`config.mk`:
```
export PLATFORM = asap7
export DESIGN_NAME = ifu_npc
export DESIGN_NICKNAME = d
export VERILOG_FILES = /design/src/rtl/ifu_npc.sv
export SDC_FILE = /design/constraint.sdc
export NUM_CORES = 1
export LEC_CHECK = 0
export BUFFER_PORTS_ARGS = -buffer_cell BUFx4_ASAP7_75t_R
export CAP_MARGIN = 20
export CORE_ASPECT_RATIO = 1.25
export CORE_MARGIN = 1.2
export CORE_UTILIZATION = 55
export CORNER = TC
export DETAILED_ROUTE_END_ITERATION = 8
export HOLD_SLACK_MARGIN = 3.0
export PLACE_DENSITY = 0.81
export SETUP_SLACK_MARGIN = 2.0
export SYNTH_ARGS = -nofsm -noshare
export SYNTH_HDL_FRONTEND = slang
export SYNTH_SLANG_ARGS = --single-unit
```
`constraint.sdc`:
```
# times in ps, capacitances in fF
create_clock -name clk -period 1735 [get_ports clk]
set_input_delay 347 -clock clk [delete_from_list [all_inputs] [get_ports clk]]
set_output_delay 347 -clock clk [all_outputs]
set_load 3 [all_outputs]
```
`src/rtl/ifu_npc.sv`:
```
// Next-PC unit for the fetch stage: selects the next fetch address and checks that it is legal.
// An illegal target stops fetch and raises fault until the next reset.
module ifu_npc #(
  parameter logic [31:0] PC_RESET = 32'h0000_3000,
  parameter logic [31:0] IM_BASE  = 32'h0000_3000,
  parameter int unsigned IM_WORDS = 4096
) (
  input  logic        clk,
  input  logic        reset,
  input  logic        stall,
  input  logic [2:0]  npc_op,
  input  logic        branch_taken,
  input  logic [15:0] imm16,
  input  logic [25:0] instr_index,
  input  logic [31:0] rs_data,
  output logic [31:0] pc,
  output logic [31:0] pc_plus4,
  output logic [31:0] pc_plus8,
  output logic        halted,
  output logic        fault,
  output logic [31:0] fetch_count
);

  localparam logic [31:0] IM_LAST = IM_BASE + (32'(IM_WORDS) << 2) - 32'd4;

  typedef enum logic [0:0] {
    RUN  = 1'b0,
    HALT = 1'b1
  } state_t;

  state_t      state_r, state_nxt_s;
  logic [31:0] pc_r, pc_nxt_s;
  logic [31:0] cnt_r, cnt_nxt_s;
  logic        fault_r, fault_nxt_s;
  logic [31:0] cand_s;
  logic [31:0] br_off_s;
  logic        legal_s;

  // Word-aligned and inside the instruction memory window.
  function automatic logic addr_legal(input logic [31:0] a);
    return (a[1:0] == 2'b00) && (a >= IM_BASE) && (a <= IM_LAST);
  endfunction

  assign pc_plus4 = pc_r + 32'd4;
  assign pc_plus8 = pc_r + 32'd8;
  assign br_off_s = {{14{imm16[15]}}, imm16, 2'b00};

  // Candidate next-PC selection.
  always_comb begin
    cand_s = pc_plus4;
    case (npc_op)
      3'b000: cand_s = pc_plus4;
      3'b001: begin
        if (branch_taken) begin
          cand_s = pc_plus4 + br_off_s;
        end else begin
          cand_s = pc_plus4;
        end
      end
      3'b010: cand_s = {pc_r[31:28], instr_index, 2'b00};
      3'b011: cand_s = rs_data;
      default: cand_s = pc_plus4;
    endcase
  end

  assign legal_s = addr_legal(cand_s);

  // Next-state logic: HALT is sticky, stall freezes everything, illegal targets halt.
  always_comb begin
    state_nxt_s = state_r;
    pc_nxt_s    = pc_r;
    cnt_nxt_s   = cnt_r;
    fault_nxt_s = fault_r;
    case (state_r)
      RUN: begin
        if (stall) begin
          state_nxt_s = RUN;
        end else if (legal_s) begin
          pc_nxt_s  = cand_s;
          cnt_nxt_s = cnt_r + 32'd1;
        end else begin
          state_nxt_s = HALT;
          fault_nxt_s = 1'b1;
        end
      end
      HALT: begin
        state_nxt_s = HALT;
      end
      default: begin
        state_nxt_s = HALT;
        fault_nxt_s = 1'b1;
      end
    endcase
  end

  // State registers with synchronous reset.
  always_ff @(posedge clk) begin
    if (reset) begin
      state_r <= RUN;
      pc_r    <= PC_RESET;
      cnt_r   <= 32'd0;
      fault_r <= 1'b0;
    end else begin
      state_r <= state_nxt_s;
      pc_r    <= pc_nxt_s;
      cnt_r   <= cnt_nxt_s;
      fault_r <= fault_nxt_s;
    end
  end

  assign pc          = pc_r;
  assign halted      = (state_r == HALT);
  assign fault       = fault_r;
  assign fetch_count = cnt_r;

endmodule

```
Word level (Yosys, flattened, before mapping)
Index checks and enable logic that the tools add are counted.
{ "totals": {"input_bits": 81, "ramBits": 0, "romBits": 0, "elab_cells": 26, "latch_bits": 0, "mem_count": 0, "ff_bits": 66, "output_inout_bits": 130} }
{ "classes": {"addsub": 4, "magnitude_cmp": 2, "reduce_logical": 5, "n_mul": 0, "mux": 5, "bitwise_logic": 3, "div": 0, "n_shift": 0, "eq_ne": 3} }
{ "op_table": {"columns": ["cell", "count"], "rows": [
  ["$pmux 32 s3", 1],
  ["$add 32x1->32 const B", 1],
  ["$add 32x3->32 const B", 1],
  ["$add 32x32->32", 1],
  ["$add 32x4->32 const B", 1],
  ["$ge 32x14->1 const B", 1],
  ["$le 32x15->1 const B", 1],
  ["$mux 32", 1],
  ["$eq 3x2->1 const B", 2],
  ["$reduce_and 3->1", 2],
  ["$eq 3x1->1 const B", 1],
  ["$not 1->1", 3],
  ["$logic_and 1x1->1", 2],
  ["$logic_not 2->1", 1],
  ["$mux 1", 2],
  ["$pmux 1 s2", 1]
]} }

Depth between registers and ports, before layout
Gate-level depths: netlist (run 1).
{ "depth": {"depth_word": 10, "mapped_depth": 23, "mapped_depth_nobuf": 17} }

Least setup slack after synthesis (run 1)
Ideal clock, no wire load.
{ "synth_timing": {"path_type": "input port to flip-flop", "start": "in imm16[1]", "end": "reg cnt_r[23], in the netlist fetch_count[23]", "path_slack_ps": 768.0, "stages": 19, "path_buffers": 3, "t_arrival_ps": 946.8, "path_cell_list": "INVx1 FAx1 FAx1 AO211x2 AO32x1 AO21x1 AND5x1 OR4x1 AO31x2 XNOR2x1 OA21x2 AND2x2 OR5x1 OR5x1 BUFx3 BUFx6f BUFx6f OAI21x1 AND3x2"} }
{ "synth_between": {"elab_chain_cells": 7, "elab_cells_between_ends": 8} }
{ "synth_rtl": {"columns": ["item", "line_no", "text"], "rows": [
  ["start, declared", "13", "input logic [15:0] imm16,"],
  ["$add 32x32->32 *", "55", "cand_s = pc_plus4 + br_off_s;"],
  ["$mux 32 *", "54", "if (branch_taken) begin"],
  ["$pmux 32 s3 *", "51", "case (npc_op)"],
  ["$ge 32x14->1", "41", "return (a[1:0] == 2'b00) && (a >= IM_BASE) && (a <= IM_LAST);"],
  ["$logic_and 1x1->1", "41", null],
  ["$logic_and 1x1->1 *", "41", null],
  ["$reduce_and 3->1 (no source line) *", null, null],
  ["end signal, assigned", "106", "cnt_r <= cnt_nxt_s;"],
  ["end, declared", "33", "logic [31:0] cnt_r, cnt_nxt_s;"]
]} }
Mark *: on every way between the ends. The rest lies on a longest branch, timed or not.
A chain may end at the register's enable or synchronous reset.

Worst setup path in the final report (run 1)
{ "layout_timing": {"start": "in imm16[0]", "end": "reg cnt_r[21], in the netlist fetch_count[21]"} }
Same word-level chain as after synthesis.

==> reports/summary.txt, run 1 <==
status: finished, final reports clean
skew final: 3.97 ps
Levels on crit path: 18
die width: 16.5 µm
drt initial violations: 433
routing usage on M3: 30.6%
vias in the first global route: 11500
Worst-path clk slew: 23 ps
worst r2r src: pc[3]
Hold-fix buffers, CTS: 0
Pre-antenna DRT Iters: 4
CP Cell Sequence: BUFx4, NAND2x1, FAx1, FAx1, AO211x2, AO32x1, AO21x1, AND5x1, OR4x1, AO31x2, XNOR2x1, OA21x2, AND2x2, OR5x1, OR5x1, BUFx3, OAI21x1, AND3x2
Core ar.: 243 µm²
GRT M2 Usage: 29.6%
Commonest cells post-synth: INVx1, OR3x1, AND3x1, AO21x1, BUFx2
GRT Util Overall: 14.4%
worst slew pin tran: 249 ps
Worst EP required: 1785 ps
Slew Limit Fails: 0
Max-cap violations: 0
clk buf depth: 2
Hold Path Class: flop to flop
remaining antenna violation count: 0
gpl congestion: 0.657
dominant cells by area after synthesis: DFFHQNx1, XNOR2x2, OR3x1
drt wl/cell: 2.76 µm
die height: 20.1 µm
hold path startpoint: fetch_count[30]
largest net degree at the start of global routing: 78
post-CTS sizing: 0
crit path kind: input port to flop
Fill cells: 1343
Critical Path Source Type: input port
Synth Net Count: 1289
Pwr Density: 791 nW/µm²
relative slew slack: 22.3%
worst-case hold path end point: fetch_count[30]
CP peak stage delay: 66 ps
mean area per synthesized cell: 0.114 µm²
DP HPWL: 3270 µm
top cell type's share of synthesized area: 14.0%
crit path buf inv count: 2
die area: 331 µm²
worst reg-to-reg path cell count: 15
Starting Density: 56.5%
GRT Max-Usage Layer: M3
worst vdd ir: 0.000347 V
final setup fails: 0
# DRC: 0
area leader, netlist: DFFHQNx1
Sink Count: 66
Final Cycle Share: 59.5%
ys flop type: DFFHQNx1
I/O Buffers: 210
NumNets Final: 1429
GR M4 Demand/Resource: 5.27%
total gr overflow: 0
via density per instance: 8.68
reg2reg setup slack: 810 ps
# H-tree levels: 3
final hold vios: 0
CP delay by family, top: simple AND/OR/NAND/NOR gates
# IOs: 211
R2R Path End: fetch_count[21]
fmax: 969 MHz
WHS Path Cells: 1
clock buffer count from CTS: 9
Pleak: 0.160 µW
first-pass GRT wire length: 6110 µm
Layout area overhead: 14.9%
share of post-route cells with drive strength above 1: 40.6%
Worst EP arrival: 1082 ps
most frequent cell after synthesis: INVx1
min Tclk post-route: 1032 ps
setup TNS: 0 ps
total number of vias: 12800
setup bufs post-CTS: 0
distinct cell type count after synthesis: 45
CP max-delay cell: BUFx3
Root Driver: BUFx4
Setup crit end kind: flop
number of diodes: 0
Mapped Cells: 1206
yosys warns: 1
Seq/Total Area, Yosys: 14.0%
post-synth design cell area: 137 µm²
FF+latch count, synth: 66
drt total wl: 4080 µm
RSZ-0062 raised after global routing: false
Post-synth ARST share: 0%
fin util: 65.0%
largest fanout on the critical path: 77
Worst-Skew Late Latency: 64 ps
TritonCTS clock tree: done
Site Rows: 64
layout make-up:
cell class	instances	area [µm²]	share of cell area [%]
Clock buffer	13	1.43	0.906
Clock inverter	3	0.248	0.157
Inverter	112	4.97	3.15
Multi-Input combinational cell	942	106	67.3
Sequential cell	66	19.2	12.2
Tap cell	128	3.73	2.37
Timing Repair Buffer	215	21.9	13.9
power breakdown:
group | internal, µW | total, µW | switching [µW]
Clock | 15.2 | 32.6 | 17.4
Sequential | 45.6 | 47.1 | 1.50
Combinational | 21.7 | 45.0 | 23.1
Total | 82.4 | 125 | 42.1
flip-flops by register name, indices dropped and copies added (netlist names):
signal,count
fault,1
halted,1
fetch_count,32
pc,32
metal layers:
layer	vias up	part of all wire (%)	wire length, µm
M2	6772	30	1220
M7	-	0	0
M4	184	15	599
M3	1141	51	2080
M1	4737	-	-
M6	0	0	0
M5	0	4.3	175
stage by stage:
step	setup WS, ps	instances	cell area [µm²]	hold slack [ps]	power [µW]
finish	703	1479	158	64.3	125
global route	682	1479	158	67.5	127
CTS	716	1479	158	64.6	124
detailed placement	653	1463	156	63.4	93.4
global placement	662	1463	156	63.6	93.1
floorplan	768	1206	137	60.1	82.5
how the worst max path moves through the flow:
stage                     startpoint         endpoint  slack (ps)
after floorplan             imm16[1]  fetch_count[23]         768
after global placement      imm16[0]  fetch_count[10]         662
after detailed placement    imm16[0]  fetch_count[10]         653
after CTS                   imm16[0]  fetch_count[10]         716
after global routing        imm16[0]  fetch_count[10]         682
final                       imm16[0]  fetch_count[21]         703
kinds of logic after synthesis:
kind of cell | share of synthesized area, %
DFF | 14.0
AOI/OAI and AO/OA | 32.4
and+or+nand+nor | 37.1
adders and majority gates | 0.680
xor gates and xnor gates | 7.15
buffers and inverters | 8.61
cells in the final DEF, fill, tap and decap left out, types with 9 or more instances in the layout:
master	n
NAND3x1	9
OR3x1	96
AND5x1	12
OR5x1	30
INVx1	107
AND2x2	54
AND4x1	28
OA21x2	42
AND3x1	74
OA31x2	16
XNOR2x2	54
AO31x2	14
AOI22x1	10
OR4x1	56
OAI21x1	47
NAND2x1	70
NOR2x1	37
OA211x2	49
DFFHQNx1	66
OR2x2	45
AO21x1	73
AO221x1	12
AO22x1	9
AOI21x1	17
BUFx4	219
NOR3x1	15
AOI211x1	17
AO211x2	11
(Power assumes the default switching activity.)
==> run 2: changes to the inputs <==
clock period = 950 ps   (was 1735 ps; I/O delays follow)
==> reports/summary.txt, run 2 (synthesis gave the netlist of run 1 again) <==
status: finished, final reports clean
Gate power share: 34.9%
post-CTS sizing: 0
first-pass GRT wire length: 6110 µm
M2 wire length: 1250 µm
# H-tree levels: 3
Pwr Density: 1500 nW/µm²
die area: 331 µm²
Pleak: 0.163 µW
Sink Count: 66
Max-cap violations: 0
TritonCTS clock tree: done
Starting Density: 56.5%
GRT M2 Usage: 30.3%
Power Total: 240 µW
total gr overflow: 0
placed inst area: 157 µm²
most frequent cells in the layout: BUFx4, INVx1, OR3x1, AND3x1, AO21x1
number of diodes: 0
vias in the first global route: 11500
largest net degree at the start of global routing: 78
GR M4 Demand/Resource: 5.21%
fmax: 1170 MHz
DP HPWL: 3270 µm
fin util: 65.7%
skew final: 5.49 ps
worst setup margin: 93.4 ps
M3 wire len: 2000 µm
Hold-fix buffers, CTS: 0
final setup fails: 0
# DRC: 0
Worst EP arrival: 917 ps
Clock power frac: 29.6%
Critical Path Source Type: flop
NumNets Final: 1441
total number of vias: 13000
min Tclk post-route: 857 ps
drt total wl: 4050 µm
Site Rows: 64
via density per instance: 8.72
Worst EP required: 1010 ps
switching portion of total power: 32.8%
clk buf depth: 2
Pre-antenna DRT Iters: 4
crit path kind: flop to flop
gpl congestion: 0.669
drt wl/cell: 2.72 µm
die height: 20.1 µm
M4 wire len: 596 µm
commonest non-fill, non-tap cell in the layout: BUFx4
internal power: 161 µW
Core ar.: 243 µm²
largest fanout on the critical path: 77
I/O Buffers: 210
Worst-path clk slew: 25 ps
clock buffer count from CTS: 9
share of post-route cells with drive strength above 1: 41.1%
total net switching power: 78.6 µW
Setup crit end kind: flop
Finished Cell Area: 159 µm²
Reg power frac: 35.5%
Layout area overhead: 16.2%
Hold Path Class: flop to flop
Worst-Skew Late Latency: 65 ps
pre-CTS setup slack: 66.5 ps
relative slew slack: 40.6%
Final Cycle Share: 90.2%
GRT Max-Usage Layer: M2
Root Driver: BUFx4
drt initial violations: 464
setup TNS: 0 ps
# IOs: 211
worst vdd ir: 0.000919 V
worst slew pin tran: 190 ps
final hold vios: 0
setup bufs post-CTS: 0
GRT Util Overall: 14.4%
routing usage on M3: 29.4%
RSZ-0062 raised after global routing: false
remaining antenna violation count: 0
Slew Limit Fails: 0
die width: 16.5 µm
==> run 2: changes by cell type in the layout (fill, tap and decap cells not counted), sizes merged <==
cell,change
CKINVDC,+1
BUF,+12
INV,-1
==> run 2: stage by stage <==
step,std cells,hold slack [ps]
3_5_place_dp,1475,63.6
2_1_floorplan,1206,60.1
5_1_grt,1491,66.9
4_1_cts,1491,64.5
6_report,1491,65.2
3_3_place_gp,1475,63.5
==> run 2: metal layers <==
layer	share of wire, %	vias to the layer above
M7	0.30	-
M6	0.025	6
M5	4.9	6
M4	15	207
M3	49	1161
M2	31	6863
M1	-	4762
==> run 2: final timing paths <==
| path | startpoint | to | slack (ps) | cells past startpoint |
|---|---|---|---|---|
| max | pc[3] | fetch_count[10] | 93 | 18 |
| min | fetch_count[30] | fetch_count[30] | 65 | 1 |
| max reg2reg | pc[3] | fetch_count[10] | 93 | 18 |
| min reg2reg | fetch_count[30] | fetch_count[30] | 65 | 1 |
==> run 2: power groups by stage <==
stage | clock network (µW) | logic, µW | registers (µW)
final | 71.0 | 83.5 | 85.1
after global placement | 0 | 81.8 | 88.6
after detailed placement | 0 | 82.3 | 88.6
after global routing | 73.8 | 86.0 | 85.1
after floorplan | 0 | 63.0 | 87.6
after CTS | 70.9 | 82.5 | 85.0
==> run 2: cell type report <==
class,count,area [µm²]
Tap cell,128,3.73
Multi-Input combinational cell,942,106
Clock buffer,13,1.79
Timing Repair Buffer,227,23.0
Inverter,112,4.97
Fill cell,1371,83.2
Sequential cell,66,19.2
Clock inverter,3,0.496
==> run 2: critical path, stage by stage (launching register included) <==
cell      delay, ps
DFFHQNx1         93
XOR2x2           55
INVx1            15
FAx1             61
FAx1             55
AO211x2          34
AO32x1           46
AO21x1           29
AND5x1           30
OR4x1            53
AO31x2           41
XNOR2x1          27
OA21x2           29
AND2x2           21
OR5x1            46
OR5x1            52
BUFx6f           33
OR5x1            65
AND3x1           19
==> run 3: changes to the inputs <==
CORE_UTILIZATION = 58   (was 55)
PLACE_DENSITY = 0.84   (was 0.81)
SKIP_LAST_GASP = 1   (was unset)
==> reports/summary.txt, run 3 (synthesis gave the netlist of run 1 again) <==
Pwr Density: 1650 nW/µm²
number of diodes: 0
Max-cap violations: 0
Power Total: 265 µW
Pre-antenna DRT Iters: 4
Worst-path clk slew: 25 ps
Fill cells: 1294
DP HPWL: 3260 µm
TritonCTS clock tree: done
reg2reg setup slack: 124 ps
worst-case hold path end point: fetch_count[30]
Worst EP required: 1008 ps
vias in the first global route: 11500
Hold-fix buffers, CTS: 0
relative slew slack: 49.6%
status: finished, final reports clean
worst vdd ir: 0.00104 V
largest fanout on the critical path: 46
skew final: 4.49 ps
drt total wl: 4040 µm
Core ar.: 232 µm²
Sink Count: 66
largest net degree at the start of global routing: 47
most frequent cells in the layout: BUFx4, INVx1, OR3x1, AND3x1, AO21x1
worst r2r src: pc[2]
worst reg-to-reg path cell count: 18
total gr overflow: 0
setup TNS: 0 ps
first-pass GRT wire length: 6070 µm
Site Rows: 63
remaining antenna violation count: 0
RSZ-0062 raised after global routing: false
fmax: 1210 MHz
Pleak: 0.166 µW
Worst-Skew Late Latency: 64 ps
crit path buf inv count: 2
R2R Path End: pc[7]
crit path kind: input port to flop
total number of vias: 12900
Placed Cells: 1477
final setup fails: 0
post-CTS sizing: 0
NumNets Final: 1445
Final Cycle Share: 86.9%
Hold Path Class: flop to flop
CP Cell Sequence: BUFx4, NAND2x1, FAx1, FAx1, AO211x2, AO32x1, AO21x1, AND5x1, OR4x1, AO31x2, XNOR2x1, OA21x2, AND2x2, OR5x1, OR5x1, BUFx6f, OR3x1, OA211x2
worst setup margin: 124 ps
die area: 317 µm²
Layout area overhead: 16.9%
worst slew pin tran: 161 ps
setup bufs post-CTS: 0
I/O Buffers: 210
Critical Path Source Type: input port
Slew Limit Fails: 0
min Tclk post-route: 826 ps
die height: 19.6 µm
Setup crit end kind: flop
die width: 16.2 µm
pre-CTS setup slack: 70.8 ps
CP peak stage delay: 62 ps
clock buffer count from CTS: 9
Worst EP arrival: 884 ps
drt wl/cell: 2.71 µm
final hold vios: 0
CP delay by family, top: simple AND/OR/NAND/NOR gates
drt initial violations: 404
CP max-delay cell: OR5x1
# IOs: 211
clk buf depth: 2
gpl congestion: 0.664
# DRC: 0
commonest non-fill, non-tap cell in the layout: BUFx4
WHS Path Cells: 1
Root Driver: BUFx4
hold path startpoint: fetch_count[30]
GRT Util Overall: 14.8%
via density per instance: 8.67
# H-tree levels: 3
Levels on crit path: 18
share of post-route cells with drive strength above 1: 41.3%
Starting Density: 59.0%
Layout Cells excl Fill: 1493
[run 3: cell count changes in the layout (fill, tap and decap cells not counted), sizes merged]
cell | previous run | this run
INV | 114 | 113
CKINVDC | 1 | 0
BUF | 240 | 246
[run 3: through the flow]
stage	utilization (%)	hold WS (ps)	instance area, µm²
3_5_place_dp	67.7	63.6	157
5_1_grt	69.0	66.7	160
4_1_cts	69.0	63.8	160
6_report	69.0	64.2	160
2_1_floorplan	-	60.1	137
3_3_place_gp	67.7	63.0	157
[run 3: how the worst max path moves through the flow]
stage | from | to | slack, ps
floorplan | pc[2] | fetch_count[23] | 106
global placement | imm16[0] | pc[7] | 78
detailed placement | imm16[0] | pc[7] | 71
CTS | pc[2] | pc[7] | 136
global route | pc[2] | pc[7] | 113
finish | imm16[0] | pc[7] | 124
[run 3: final cells by class]
cell class,count,area [µm²],area share [%]
clock buffer,15,2.90,1.81
clock inverter,1,0.102,0.0636
inverter,112,4.97,3.10
multi-input combinational,942,106,66.2
sequential,66,19.2,12.0
tap,126,3.67,2.29
timing repair buffer,231,23.4,14.6
[run 3: metal layers]
| metal | GRT usage [%] | up-vias | wire length (µm) |
|---|---|---|---|
| M6 | 0 | 2 | 0 |
| M5 | 4.25 | 4 | 177 |
| M2 | 30.9 | 6737 | 1230 |
| M1 | - | 4770 | - |
| M3 | 31.6 | 1232 | 2020 |
| M7 | 0.107 | - | 3 |
| M4 | 4.59 | 202 | 605 |
[run 3: report_power, final]
part / switching [µW] / internal, µW / total [µW] / leakage (µW)
Clock: 33.2 / 63.2 / 96.3 / 0.00434
Combinational: 43.9 / 40.4 / 84.4 / 0.147
Sequential: 1.23 / 83.2 / 84.4 / 0.0144
